==> config.mk <==
export PLATFORM = ihp-sg13g2
export DESIGN_NAME = dphy_lane_hs_sequencer_flat
export DESIGN_NICKNAME = d
export VERILOG_FILES = /design/src/rtl/dphy_lane_pkg.sv /design/src/rtl/dphy_lane_hs_sequencer_if.sv /design/src/rtl/dphy_lane_timer.sv /design/src/rtl/dphy_lane_hs_sequencer.sv /design/src/flat_wrapper.sv
export SDC_FILE = /design/constraint.sdc
export NUM_CORES = 1
export LEC_CHECK = 0
export BUFFER_PORTS_ARGS = -buffer_cell sg13g2_buf_2
export CORE_MARGIN = 24
export CORE_UTILIZATION = 55
export CTS_BUF_LIST = sg13g2_buf_8
export DETAILED_ROUTE_END_ITERATION = 8
export PLACE_DENSITY = 0.8
export SLEW_MARGIN = 10
export SYNTH_ARGS = -nofsm -noshare
export SYNTH_HDL_FRONTEND = slang
export SYNTH_HIERARCHICAL = 1
export SYNTH_SLANG_ARGS = --single-unit
==> constraint.sdc <==
create_clock -name byte_clk_i -period 3.15 [get_ports byte_clk_i]
set_input_delay 0.63 -clock byte_clk_i [delete_from_list [all_inputs] [get_ports byte_clk_i]]
set_output_delay 0.63 -clock byte_clk_i [all_outputs]
set_load 0.02 [all_outputs]
==> src/rtl/dphy_lane_pkg.sv <==
// Shared state type and line-level constants for the D-PHY lane HS burst sequencer.
package dphy_lane_pkg;

   typedef enum logic [2:0] {
      StIdle,
      StHsRqst,
      StHsPrep,
      StHsZero,
      StHsSync,
      StHsData,
      StHsTrail,
      StHsExit
   } state_e;

   localparam logic [1:0] LP11 = 2'b11;
   localparam logic [1:0] LP01 = 2'b01;
   localparam logic [1:0] LP00 = 2'b00;

   localparam logic [7:0] SYNC_BYTE_DEFAULT = 8'hB8;

   // {lp_p, lp_n} driven in each state
   function automatic logic [1:0] lp_of_state(input state_e s);
      case (s)
         StIdle, StHsExit: return LP11;
         StHsRqst:         return LP01;
         default:          return LP00;
      endcase
   endfunction

endpackage

==> src/rtl/dphy_lane_hs_sequencer_if.sv <==
// Payload handshake and lane-side outputs of one D-PHY HS lane sequencer.
interface dphy_lane_hs_sequencer_if;
   logic       tx_req_i;
   logic [7:0] tx_data_i;
   logic       tx_valid_i;
   logic       tx_last_i;
   logic       tx_ready_o;
   logic       busy_o;
   logic       lp_p_o;
   logic       lp_n_o;
   logic       hs_en_o;
   logic [7:0] hs_data_o;
   logic       err_underflow_o;

   modport master (
      output tx_req_i, tx_data_i, tx_valid_i, tx_last_i,
      input  tx_ready_o, busy_o, lp_p_o, lp_n_o, hs_en_o, hs_data_o, err_underflow_o
   );

   modport slave (
      input  tx_req_i, tx_data_i, tx_valid_i, tx_last_i,
      output tx_ready_o, busy_o, lp_p_o, lp_n_o, hs_en_o, hs_data_o, err_underflow_o
   );
endinterface

==> src/rtl/dphy_lane_timer.sv <==
// 8-bit load/decrement counter; o_done flags the final cycle of a loaded interval.
module dphy_lane_timer (
   input  logic       byte_clk_i,
   input  logic       reset_n_i,
   input  logic       i_load,
   input  logic [7:0] i_value,
   output logic       o_done
);

   logic [7:0] r_cnt;

   always_ff @(posedge byte_clk_i or negedge reset_n_i) begin
      if (!reset_n_i) begin
         r_cnt <= 8'd0;
      end else if (i_load) begin
         r_cnt <= i_value;
      end else if (r_cnt != 8'd0) begin
         r_cnt <= r_cnt - 8'd1;
      end
   end

   // Loading N makes done high on the Nth cycle after the load edge
   assign o_done = (r_cnt == 8'd1);

endmodule

==> src/rtl/dphy_lane_hs_sequencer.sv <==
// Byte-clock sequencer for one MIPI D-PHY transmit lane: LP request, HS-zero, sync,
// payload, trail and exit, with Moore-decoded line levels and a registered HS byte.
module dphy_lane_hs_sequencer
   import dphy_lane_pkg::*;
#(
   parameter int unsigned T_LPX      = 2,
   parameter int unsigned T_HS_PREP  = 2,
   parameter int unsigned T_HS_ZERO  = 4,
   parameter int unsigned T_HS_TRAIL = 3,
   parameter int unsigned T_HS_EXIT  = 3,
   parameter logic [7:0]  SYNC_BYTE  = SYNC_BYTE_DEFAULT
) (
   input logic                     byte_clk_i,
   input logic                     reset_n_i,
   dphy_lane_hs_sequencer_if.slave bus
);

   localparam logic [7:0] C_LPX   = T_LPX[7:0];
   localparam logic [7:0] C_PREP  = T_HS_PREP[7:0];
   localparam logic [7:0] C_ZERO  = T_HS_ZERO[7:0];
   localparam logic [7:0] C_TRAIL = T_HS_TRAIL[7:0];
   localparam logic [7:0] C_EXIT  = T_HS_EXIT[7:0];

   state_e     r_state;
   logic [7:0] r_hs_data;
   logic       r_err;
   logic       r_trail_bit;
   logic       r_trail_hold;

   logic       w_done;
   logic       w_tmr_load;
   logic [7:0] w_tmr_val;
   logic [1:0] w_lp;

   dphy_lane_timer u_timer (
      .byte_clk_i (byte_clk_i),
      .reset_n_i  (reset_n_i),
      .i_load     (w_tmr_load),
      .i_value    (w_tmr_val),
      .o_done     (w_done)
   );

   // Timer loads coincide with the FSM edges that enter each timed state
   always_comb begin
      w_tmr_load = 1'b0;
      w_tmr_val  = 8'd0;
      case (r_state)
         StIdle: if (bus.tx_req_i) begin
            w_tmr_load = 1'b1;
            w_tmr_val  = C_LPX;
         end
         StHsRqst: if (w_done) begin
            w_tmr_load = 1'b1;
            w_tmr_val  = C_PREP;
         end
         StHsPrep: if (w_done) begin
            w_tmr_load = 1'b1;
            w_tmr_val  = C_ZERO;
         end
         StHsSync, StHsData: if (!bus.tx_valid_i) begin
            w_tmr_load = 1'b1;
            w_tmr_val  = C_TRAIL;
         end
         StHsTrail: begin
            if (r_trail_hold) begin
               w_tmr_load = 1'b1;
               w_tmr_val  = C_TRAIL;
            end else if (w_done) begin
               w_tmr_load = 1'b1;
               w_tmr_val  = C_EXIT;
            end
         end
         default: ;
      endcase
   end

   always_ff @(posedge byte_clk_i or negedge reset_n_i) begin
      if (!reset_n_i) begin
         r_state      <= StIdle;
         r_hs_data    <= 8'h00;
         r_err        <= 1'b0;
         r_trail_bit  <= 1'b0;
         r_trail_hold <= 1'b0;
      end else begin
         case (r_state)
            StIdle: if (bus.tx_req_i) begin
               r_state <= StHsRqst;
               r_err   <= 1'b0;
            end
            StHsRqst: if (w_done) r_state <= StHsPrep;
            StHsPrep: if (w_done) begin
               r_state   <= StHsZero;
               r_hs_data <= 8'h00;
            end
            StHsZero: if (w_done) begin
               r_state   <= StHsSync;
               r_hs_data <= SYNC_BYTE;
            end
            StHsSync, StHsData: begin
               if (bus.tx_valid_i) begin
                  r_hs_data <= bus.tx_data_i;
                  if (bus.tx_last_i) begin
                     r_state      <= StHsTrail;
                     r_trail_bit  <= ~bus.tx_data_i[7];
                     r_trail_hold <= 1'b1;
                  end else begin
                     r_state <= StHsData;
                  end
               end else begin
                  // HS cannot stall: missing byte goes straight to trail
                  r_state      <= StHsTrail;
                  r_err        <= 1'b1;
                  r_trail_bit  <= ~r_hs_data[7];
                  r_hs_data    <= {8{~r_hs_data[7]}};
                  r_trail_hold <= 1'b0;
               end
            end
            StHsTrail: begin
               r_hs_data <= {8{r_trail_bit}};
               if (r_trail_hold) begin
                  r_trail_hold <= 1'b0;
               end else if (w_done) begin
                  r_state <= StHsExit;
               end
            end
            StHsExit: if (w_done) r_state <= StIdle;
            default:  r_state <= StIdle;
         endcase
      end
   end

   assign w_lp                = lp_of_state(r_state);
   assign bus.lp_p_o          = w_lp[1];
   assign bus.lp_n_o          = w_lp[0];
   assign bus.hs_en_o         = (r_state == StHsZero) || (r_state == StHsSync) ||
                                (r_state == StHsData) || (r_state == StHsTrail);
   assign bus.tx_ready_o      = (r_state == StHsSync) || (r_state == StHsData);
   assign bus.busy_o          = (r_state != StIdle);
   assign bus.hs_data_o       = r_hs_data;
   assign bus.err_underflow_o = r_err;

endmodule

==> src/flat_wrapper.sv <==
// flat-port wrapper written by rule: the top's interface ports become plain ports
module dphy_lane_hs_sequencer_flat import dphy_lane_pkg::*;
#(
   parameter int unsigned T_LPX      = 2,
   parameter int unsigned T_HS_PREP  = 2,
   parameter int unsigned T_HS_ZERO  = 4,
   parameter int unsigned T_HS_TRAIL = 3,
   parameter int unsigned T_HS_EXIT  = 3,
   parameter logic [7:0]  SYNC_BYTE  = SYNC_BYTE_DEFAULT
)
  (byte_clk_i, reset_n_i, bus_tx_req_i, bus_tx_data_i, bus_tx_valid_i, bus_tx_last_i, bus_tx_ready_o, bus_busy_o, bus_lp_p_o, bus_lp_n_o, bus_hs_en_o, bus_hs_data_o, bus_err_underflow_o);
  dphy_lane_hs_sequencer_if bus_i ();
  input logic byte_clk_i;
  input logic reset_n_i;
  input wire logic [$bits(bus_i.tx_req_i)-1:0] bus_tx_req_i;
  input wire logic [$bits(bus_i.tx_data_i)-1:0] bus_tx_data_i;
  input wire logic [$bits(bus_i.tx_valid_i)-1:0] bus_tx_valid_i;
  input wire logic [$bits(bus_i.tx_last_i)-1:0] bus_tx_last_i;
  output wire logic [$bits(bus_i.tx_ready_o)-1:0] bus_tx_ready_o;
  output wire logic [$bits(bus_i.busy_o)-1:0] bus_busy_o;
  output wire logic [$bits(bus_i.lp_p_o)-1:0] bus_lp_p_o;
  output wire logic [$bits(bus_i.lp_n_o)-1:0] bus_lp_n_o;
  output wire logic [$bits(bus_i.hs_en_o)-1:0] bus_hs_en_o;
  output wire logic [$bits(bus_i.hs_data_o)-1:0] bus_hs_data_o;
  output wire logic [$bits(bus_i.err_underflow_o)-1:0] bus_err_underflow_o;
  assign bus_i.tx_req_i = bus_tx_req_i;
  assign bus_i.tx_data_i = bus_tx_data_i;
  assign bus_i.tx_valid_i = bus_tx_valid_i;
  assign bus_i.tx_last_i = bus_tx_last_i;
  assign bus_tx_ready_o = bus_i.tx_ready_o;
  assign bus_busy_o = bus_i.busy_o;
  assign bus_lp_p_o = bus_i.lp_p_o;
  assign bus_lp_n_o = bus_i.lp_n_o;
  assign bus_hs_en_o = bus_i.hs_en_o;
  assign bus_hs_data_o = bus_i.hs_data_o;
  assign bus_err_underflow_o = bus_i.err_underflow_o;
  dphy_lane_hs_sequencer #(.T_LPX(T_LPX), .T_HS_PREP(T_HS_PREP), .T_HS_ZERO(T_HS_ZERO), .T_HS_TRAIL(T_HS_TRAIL), .T_HS_EXIT(T_HS_EXIT), .SYNC_BYTE(SYNC_BYTE)) u_core (.byte_clk_i(byte_clk_i), .reset_n_i(reset_n_i), .bus(bus_i));
endmodule
==> flow_metrics.tcl, run 1 <==
set metrics [dict create \
    worst_slew_pin_slew_ns 0.269 \
    min_path_type "reg -> reg" \
    grt_remaining_overflow 0 \
    cts_max_level 2 \
    vdd_drop_max_v 0.00246 \
    rows 16 \
    r2r_end "u_core/u_timer/r_cnt[6]" \
    cts_setup_buffers 0 \
    clkTransAtPathRegs_ns 0.03 \
    cts_buffers 5 \
    cp.arrival_ns 1.78 \
    cts.sinks 22 \
    ant_nets 0 \
    die_h_um 113 \
    run_status "completed" \
    worst_setup_path_end_kind "register" \
    first_pass_iters 4 \
    synth-xor-area-share_pct 1.24 \
    synth.distinct_cells 28 \
    drive_gt1_share_pct 17.9 \
    route.vias.total 1225 \
    layout_worst_path_cycle_share_pct 55.6 \
    start_kind "register" \
    drc 0 \
    design.core.area_um2 3920 \
    synth_mux_area_share_pct 0.777 \
    finalHoldViolations 0 \
    r2r_slack_ns 1.40 \
    wl_per_cell_um 23.1 \
    fin_crit_ns 1.75 \
    drt_iter0_drc 100 \
    ys_seq_area_share_pct 46.2 \
    grt_pass1_vias 1203 \
    cts_tree "done" \
    drv_cap 0 \
    ys_ff_latch 22 \
    nNetsFinal 209 \
    dp_hpwl_mm 3.50 \
    final_cell_mix "26 x buf_2, 23 x o21ai_1, 22 x dfrbpq_1, 20 x inv_1, 15 x nand2_1" \
    critPathMaxFanout 7 \
    reg2reg_from "u_core/u_timer/r_cnt[5]" \
    reg2regPathDepth 11 \
    n_antenna_cell 0 \
    leakagePower_nw 87.3 \
    multi_input_area_um2 1060 \
    holdWs_ns 0.295 \
    initial_core_util_pct 59.6 \
    routed_wl_mm 4.52 \
    setup_viol 0 \
    clk_latency_ns 0.14 \
    grt_use_total_pct 5.21 \
    slew_violations 0 \
    syn_area_um2 2340 \
    seqCellArea_um2 1080 \
    fill_cells 221 \
    worstPathRequired_ns 3.17 \
    syn_inst 157 \
    routabilityCongestion 0.554 \
    drt-vias-per-instance 6.25 \
    grt_max_degree 9 \
    syn_avg_cell_area_um2 14.9 \
    ctsRootBufferMaster "buf_8" \
    portBuffers 26 \
    die_w_um 113 \
    holdBufCountCts 0 \
    pwr_density_cell_nw_per_um2 489 \
    io_pins 27 \
    clockBufferDepth 2 \
    maxSlewHeadroom_pct 89.3 \
    crit_end "u_core/u_timer/r_cnt[6]" \
    synth_comb_area_leader "simple AND/OR/NAND/NOR gates" \
    yosys_warnings 5 \
    skew_ns 0.00312 \
    fmax_mhz 571 \
    startpoint "u_core/u_timer/r_cnt[5]" \
    rsz0062_at_grt "no" \
    area_growth_pct 15.5 \
    drv_fanout 0 \
    synth_compound_area_share_pct 19.7 \
    synthSimpleGateAreaFrac_pct 23.7 \
    nWellTaps 0 \
    cts_resized 0 \
    grt_pass1_wl_mm 7.25 \
    die-area_um2 12800 \
    worstSetupPathType "reg -> reg" \
    antenna_found_initial 0 \
    final_common_cell "buf_2" \
    finalSetupTns_ns 0 \
]
==> power by group <==
part	switching [mW]	internal (mW)
registers	0.0827	0.575
logic	0.272	0.199
clock network	0.0720	0.119
==> kinds of logic after synthesis <==
family          Yosys count
simple gates             61
compound gates           46
buf+inv                  24
flops                    22
xor+xnor                  2
mux                       1
other cells               1
==> state kept, by name (all words and copies together) (netlist names) <==
register	count
u_core/bus.err_underflow_o	1
u_core/bus.hs_data_o	8
u_core/r_state	3
u_core/r_trail_bit	1
u_core/r_trail_hold	1
u_core/u_timer/r_cnt	8
==> synth_stat cells <==
master | instances | area share [%]
nor2b_1 | 3 | 1.2
a22oi_1 | 11 | 5.1
or2_2 | 1 | 0.47
inv_1 | 18 | 4.2
o21ai_1 | 23 | 8.9
or2_1 | 4 | 1.6
a21oi_1 | 7 | 2.7
nand2b_1 | 5 | 1.9
dfrbpq_1 | 22 | 46
nand3_1 | 5 | 1.9
buf_2 | 5 | 1.9
nand2_1 | 15 | 4.7
nor3_2 | 1 | 0.70
tielo | 1 | 0.31
mux2_1 | 1 | 0.78
nor4_1 | 3 | 1.4
a221oi_1 | 2 | 1.2
buf_16 | 1 | 1.9
nor3_1 | 5 | 1.9
xnor2_1 | 2 | 1.2
or3_1 | 4 | 2.2
or4_1 | 1 | 0.62
and2_1 | 4 | 1.6
a21o_1 | 2 | 1.1
nor2_1 | 8 | 2.5
nand4_1 | 1 | 0.47
a21oi_2 | 1 | 0.62
nand2b_2 | 1 | 0.62
==> worst min path at each step <==
| stage | from | end | slack [ns] | depth (start not counted) |
|---|---|---|---|---|
| final | u_core/bus.hs_data_o[6] | u_core/bus.hs_data_o[6] | 0.29 | 2 |
| after global routing | u_core/bus.hs_data_o[5] | u_core/bus.hs_data_o[5] | 0.32 | 2 |
| after CTS | u_core/bus.hs_data_o[6] | u_core/bus.hs_data_o[6] | 0.30 | 2 |
| after detailed placement | u_core/bus.hs_data_o[5] | u_core/bus.hs_data_o[5] | 0.29 | 2 |
| after global placement | u_core/bus.hs_data_o[5] | u_core/bus.hs_data_o[5] | 0.28 | 2 |
| after floorplan | u_core/r_trail_hold | u_core/r_trail_hold | 0.28 | 2 |
==> area by class of cell <==
cell class              count  area share (%)
flip-flops and latches     22            40.0
multi-input cells         110            39.4
repair buffers             34            10.9
clock buffers               5            4.37
inverters                  18            3.63
tie cells                   5            1.35
clock inverters             2           0.404
==> critical path: stages, from the launching register on <==
cell and delay [ns]:
dfrbpq_1 0.22, or3_1 0.22, nor3_2 0.11, and2_1 0.16
nor2_1 0.06, o21ai_1 0.10, nand3_1 0.16, o21ai_1 0.18
buf_1 0.20, nand2b_1 0.10, a21o_1 0.07, nand3_1 0.05
==> metrics by stage <==
| step | total power [mW] | utilization (%) | instances | cell area, µm² | setup slack [ns] |
|---|---|---|---|---|---|
| 2_1_floorplan | 0.998 | - | 161 | 2360 | 1.77 |
| 3_3_place_gp | 1.11 | 65.5 | 189 | 2570 | 1.51 |
| 3_5_place_dp | 1.13 | 65.5 | 189 | 2570 | 1.43 |
| 4_1_cts | 1.32 | 68.8 | 196 | 2700 | 1.42 |
| 5_1_grt | 1.40 | 68.8 | 196 | 2700 | 1.27 |
| 6_report | 1.32 | 68.8 | 196 | 2700 | 1.40 |
==> layer usage <==
layer | part of all wire [%] | up-vias | wire, µm | track usage [%]
Metal5 | 0 | - | 0 | 0
Metal4 | 4.6 | 0 | 207 | 0.340
Metal3 | 44 | 47 | 1990 | 7.73
Metal2 | 51 | 547 | 2330 | 13.5
Metal1 | - | 631 | - | -
Note: power is estimated with default switching activity, not from simulation.
==> inputs of run 2 (changes only) <==
CORE_UTILIZATION = 51   (was 55)
PLACE_DENSITY = 0.78   (was 0.8)
clock period = 1.54 ns   (was 3.15 ns; I/O delays follow)
==> run 2 against run 1 <==
  * Register-to-register slack lost 1.4 ns
  * First-iteration DRC count grew 4.0%
  * Sequential power grew 100%
  * Wire length grew 6.9%
  * Sequential share of layout area shrank 2.6 points
  * Critical endpoint is now u_core/u_timer/r_cnt[4]
  * Final cell count grew 8.7%
  * Count of clock-buffer cells in the layout is the same
  * Global-route usage shrank 0.35 points
  * Flip-flop and latch count is the same
  * Highest routed layer unchanged
==> flow_metrics.tcl, run 2 (synthesis results as in run 1) <==
set metrics [dict create \
    reg2reg_from "u_core/u_timer/r_cnt[4]" \
    finalSetupTns_ns 0 \
    p_sw_mw 0.917 \
    dp.cells 198 \
    die_w_um 116 \
    route.vias.total 1308 \
    dp_slack_ns -0.0126 \
    clk_latency_ns 0.14 \
    finalHoldViolations 0 \
    worst_setup_path_end_kind "register" \
    drt-vias-per-instance 6.14 \
    worst_slew_pin_slew_ns 0.226 \
    leakagePower_nw 109 \
    pwr_density_cell_nw_per_um2 983 \
    worstPathRequired_ns 1.56 \
    cts_tree "done" \
    wl_per_cell_um 22.7 \
    worstSetupPathType "reg -> reg" \
    drv_cap 0 \
    ant_nets 0 \
    nNetsFinal 226 \
    final_cell_mix "27 x buf_2, 23 x o21ai_1, 21 x buf_1, 20 x inv_1, 20 x dfrbpq_1" \
    die-area_um2 13400 \
    setup_viol 0 \
    min_to "u_core/bus.hs_data_o[3]" \
    die_h_um 116 \
    start_kind "register" \
    finalPower_mw 2.84 \
    cts_buffers 5 \
    routabilityCongestion 0.508 \
    cp.arrival_ns 1.53 \
    hold_start "u_core/bus.hs_data_o[3]" \
    portBuffers 26 \
    drt_iter0_drc 104 \
    pwr-share-comb_pct 39.9 \
    grt_pass1_vias 1264 \
    fmax_mhz 663 \
    n_antenna_cell 0 \
    cts.sinks 22 \
    slew_violations 0 \
    routed_wl_mm 4.84 \
    antenna_found_initial 0 \
    drv_fanout 0 \
    min_path_cells 2 \
    layout_worst_path_cycle_share_pct 98.0 \
    critPathMaxFanout 8 \
    grt_pass1_wl_mm 7.57 \
    vdd_drop_max_v 0.00583 \
    min_path_type "reg -> reg" \
    holdBufCountCts 0 \
    startpoint "u_core/u_timer/r_cnt[4]" \
    nWellTaps 0 \
    dp_hpwl_mm 3.75 \
    r2r_slack_ns 0.03 \
    worst_slack_ns 0.0307 \
    fin_cells 213 \
    r2r_end "u_core/u_timer/r_cnt[4]" \
    grt_max_degree 9 \
    cts_max_level 2 \
    ctsRootBufferMaster "buf_8" \
    design.core.area_um2 4320 \
    reg2regPathDepth 11 \
    initial_core_util_pct 54.1 \
    clockBufferDepth 2 \
    skew_ns 0.00276 \
    clkTransAtPathRegs_ns 0.03 \
    power_frac_seq_pct 46.7 \
    grt_use_total_pct 4.86 \
    io_pins 27 \
    maxSlewHeadroom_pct 91.0 \
    final_common_cell "buf_2" \
    drive_gt1_share_pct 21.6 \
    rsz0062_at_grt "yes" \
    p_int_mw 1.92 \
    fin_crit_ns 1.51 \
    run_status "completed" \
    sw_frac_of_total_pct 32.3 \
    grt_remaining_overflow 0 \
    rows 17 \
    drc 0 \
    first_pass_iters 4 \
    pwr-share-clk_pct 13.4 \
    area_growth_pct 23.8 \
]
==> run 2: cell types whose count changed in the layout (fill, tap and decap cells not counted), sizes merged <==
cell / previous run / this run
buf: 39 / 56
==> run 2: what timing repair did <==
item                       CTS  global route
pin swaps                    1             6
setup buffers                4             4
gates resized for setup      2            11
setup endpoints to repair    4             8
==> run 2: worst max path at each step <==
| stage | to | slack (ns) | cells after the start |
|---|---|---|---|
| 6_report | u_core/u_timer/r_cnt[4] | 0.03 | 11 |
| 5_1_grt | u_core/u_timer/r_cnt[4] | -0.07 | 11 |
| 4_1_cts | u_core/u_timer/r_cnt[6] | 0.007 | 12 |
| 3_5_place_dp | u_core/u_timer/r_cnt[5] | -0.01 | 12 |
| 3_3_place_gp | u_core/u_timer/r_cnt[5] | 0.10 | 12 |
| 2_1_floorplan | u_core/u_timer/r_cnt[1] | 0.16 | 11 |
==> run 2: power groups by stage <==
stage	registers (mW)	logic (mW)	clock network [mW]
detailed placement	1.32	1.03	0
CTS	1.32	1.05	0.389
global placement	1.31	0.995	0
floorplan	1.37	0.672	0
global route	1.35	1.25	0.413
finish	1.33	1.13	0.381
==> run 2: metal layers <==
layer | part of all wire [%] | vias to the layer above | wire length, µm | global-route usage, %
Metal1 | - | 671 | - | -
Metal4 | 2.9 | 0 | 139 | 0
Metal2 | 55 | 606 | 2640 | 12.8
Metal5 | 0 | - | 0 | 0
Metal3 | 42 | 31 | 2050 | 7.31
==> run 2: area by class of cell <==
type | instances | area (µm²)
sequential | 22 | 1080
tie | 5 | 36.3
clock inverter | 2 | 10.9
clock buffer | 5 | 118
timing repair buffer | 51 | 459
inverter | 18 | 98.0
multi-input combinational | 110 | 1090
fill | 211 | 1430
==> run 2: critical path: stages (launching register included) <==
cell	delay [ns]
dfrbpq_1	0.18
or3_1	0.20
nor3_2	0.11
and2_2	0.15
nor2_2	0.04
o21ai_1	0.09
nand3_1	0.14
o21ai_1	0.08
buf_4	0.15
buf_2	0.09
nor4_2	0.04
or3_1	0.14
==> run 2: stage by stage <==
step / hold slack (ns) / util [%] / area, µm²
final: 0.299 / 66.9 / 2890
after global routing: 0.310 / 66.9 / 2890
after CTS: 0.302 / 64.8 / 2800
after detailed placement: 0.293 / 61.1 / 2640
after global placement: 0.284 / 61.1 / 2640
after floorplan: 0.282 / - / 2360
==> inputs of run 3 (changes only) <==
CORE_UTILIZATION = 55   (was 51)
PLACE_DENSITY = 0.8   (was 0.78)
clock period = 1.8 ns   (was 1.54 ns; I/O delays follow)
==> run 3 against run 2 <==
  * Clock skew barely moved
  * Highest routed layer unchanged
  * Largest cell class is now flip-flops and latches
  * Clock power shrank 12%
  * Non-clock buffer count shrank 14
  * Die area is 4.3% lower
  * Critical endpoint is now u_core/u_timer/r_cnt[7]
  * Critical path depth down 1
  * Via count fell by 6.3%
  * Setup slack improved by 0.11 ns
  * Critical path type unchanged
==> flow_metrics.tcl, run 3 (synthesis results as in run 1) <==
set metrics [dict create \
    grt_use_metal2_pct 12.9 \
    worst_slew_pin_slew_ns 0.265 \
    min_to "u_core/bus.hs_data_o[3]" \
    busiest_layer "Metal2" \
    p_int_mw 1.57 \
    initial_core_util_pct 59.6 \
    use_metal4_pct 0 \
    maxSlewHeadroom_pct 89.4 \
    drc 0 \
    ant_nets 0 \
    grt_pass1_vias 1242 \
    fin_cells 199 \
    holdBufCountCts 0 \
    fmax_mhz 601 \
    grt_remaining_overflow 0 \
    power_frac_seq_pct 49.7 \
    rsz0062_at_grt "yes" \
    pwr_density_cell_nw_per_um2 855 \
    critPathMaxFanout 7 \
    worst-path-buf-inv 1 \
    r2r_slack_ns 0.14 \
    cts_buffers 5 \
    rows 16 \
    hold_start "u_core/bus.hs_data_o[3]" \
    sw_frac_of_total_pct 32.5 \
    cts_max_level 2 \
    nNetsFinal 212 \
    nWellTaps 0 \
    crit_chain "or3_1, nor3_2, and2_1, nand2_1, a21oi_1, a21oi_1, o21ai_1, buf_1, nand2b_1, o21ai_1" \
    final_util_pct 69.4 \
    leakagePower_nw 89.3 \
    p_sw_mw 0.757 \
    grt_pass1_wl_mm 7.21 \
    fill_cells 196 \
    fin_crit_ns 1.66 \
    r2r_end "u_core/u_timer/r_cnt[7]" \
    first_pass_iters 4 \
    grt_use_total_pct 5.12 \
    reg2reg_from "u_core/u_timer/r_cnt[5]" \
    min_path_cells 2 \
    layout_worst_path_cycle_share_pct 92.4 \
    worstSetupPathType "reg -> reg" \
    setup_viol 0 \
    final_common_cell "buf_2" \
    dp.cells 190 \
    pwr-share-clk_pct 14.5 \
    clk_latency_ns 0.14 \
    antenna_found_initial 0 \
    pwr-share-comb_pct 35.8 \
    cp_slowest_cell "o21ai_1" \
    routed_wl_mm 4.51 \
    drive_gt1_share_pct 18.1 \
    vdd_drop_max_v 0.00405 \
    reg2regPathDepth 10 \
    route.vias.total 1225 \
    dp_hpwl_mm 3.52 \
    worst_setup_path_end_kind "register" \
    die-area_um2 12800 \
    design.core.area_um2 3920 \
    n_antenna_cell 0 \
    min_path_type "reg -> reg" \
    grt_max_degree 9 \
    clkTransAtPathRegs_ns 0.03 \
    area_growth_pct 16.5 \
    cts_tree "done" \
    clockBufferDepth 2 \
    routabilityCongestion 0.555 \
    seqCellArea_um2 1080 \
    slew_violations 0 \
    drt_iter0_drc 143 \
    wl_per_cell_um 22.7 \
    path_delay_family "simple AND/OR/NAND/NOR gates" \
    worstPathRequired_ns 1.82 \
    drt-vias-per-instance 6.16 \
    skew_ns 0.00307 \
    drv_fanout 0 \
    run_status "completed" \
    io_pins 27 \
    cts.sinks 22 \
    finalHoldViolations 0 \
    drv_cap 0 \
    slowest_delay_ns 0.25 \
    use_metal3_pct 8.11 \
    startpoint "u_core/u_timer/r_cnt[5]" \
    final_cell_mix "27 x buf_2, 23 x o21ai_1, 22 x dfrbpq_1, 20 x inv_1, 15 x nand2_1" \
    ctsRootBufferMaster "buf_8" \
    die_h_um 113 \
    die_w_um 113 \
    cp.arrival_ns 1.68 \
    start_kind "register" \
    portBuffers 26 \
    multi_input_area_um2 1060 \
]
run 3: cell types whose count changed in the layout (fill, tap and decap cells not counted), sizes merged:
| cell | delta |
|---|---|
| buf | -14 |
run 3: final cells by class:
cell class              instances  area share [%]
clock buffers                   5            4.34
clock inverters                 2           0.400
inverters                      18            3.60
multi-input cells             110            39.0
flip-flops and latches         22            39.6
tie cells                       5            1.33
repair buffers                 37            11.7
run 3: repair_timing:
| action | 4_1_cts | 5_1_grt |
|---|---|---|
| setup buffers | 0 | 2 |
| endpoints found under the setup margin | 0 | 6 |
| resized for setup | 0 | 1 |
run 3: worst reg2reg max path: stages, from the launching register on:
cell and delay (ns):
dfrbpq_1 0.21, or3_1 0.22, nor3_2 0.10, and2_1 0.16, nand2_1 0.10, a21oi_1 0.09
a21oi_1 0.05, o21ai_1 0.25, buf_1 0.20, nand2b_1 0.10, o21ai_1 0.07
run 3: how the worst max path moves through the flow:
stage	end	slack (ns)	cells after the start
final	u_core/u_timer/r_cnt[7]	0.14	10
after global routing	u_core/u_timer/r_cnt[7]	-0.03	10
after CTS	u_core/u_timer/r_cnt[4]	0.12	10
after detailed placement	u_core/u_timer/r_cnt[4]	0.11	10
after global placement	u_core/u_timer/r_cnt[4]	0.20	10
after floorplan	u_core/u_timer/r_cnt[1]	0.42	11
run 3: power groups by stage:
stage	Sequential [mW]	Combinational, mW	Clock (mW)
final	1.16	0.833	0.337
after global routing	1.18	0.917	0.362
after CTS	1.15	0.820	0.344
after detailed placement	1.16	0.820	0
after global placement	1.15	0.788	0
after floorplan	1.17	0.575	0
run 3: stage by stage:
step	setup WS, ns	power [mW]	hold slack [ns]	area, µm²	setup TNS, ns
floorplan	0.420	1.75	0.282	2360	0
global placement	0.205	1.94	0.283	2570	0
detailed placement	0.115	1.98	0.288	2570	0
CTS	0.123	2.32	0.297	2700	0
global route	-0.0348	2.46	0.318	2720	-0.107
finish	0.137	2.33	0.294	2720	0
run 3: per-layer routing:
| layer | share of wire (%) | routed length (µm) |
|---|---|---|
| Metal5 | 0 | 0 |
| Metal3 | 46 | 2060 |
| Metal4 | 3.0 | 136 |
| Metal2 | 51 | 2320 |
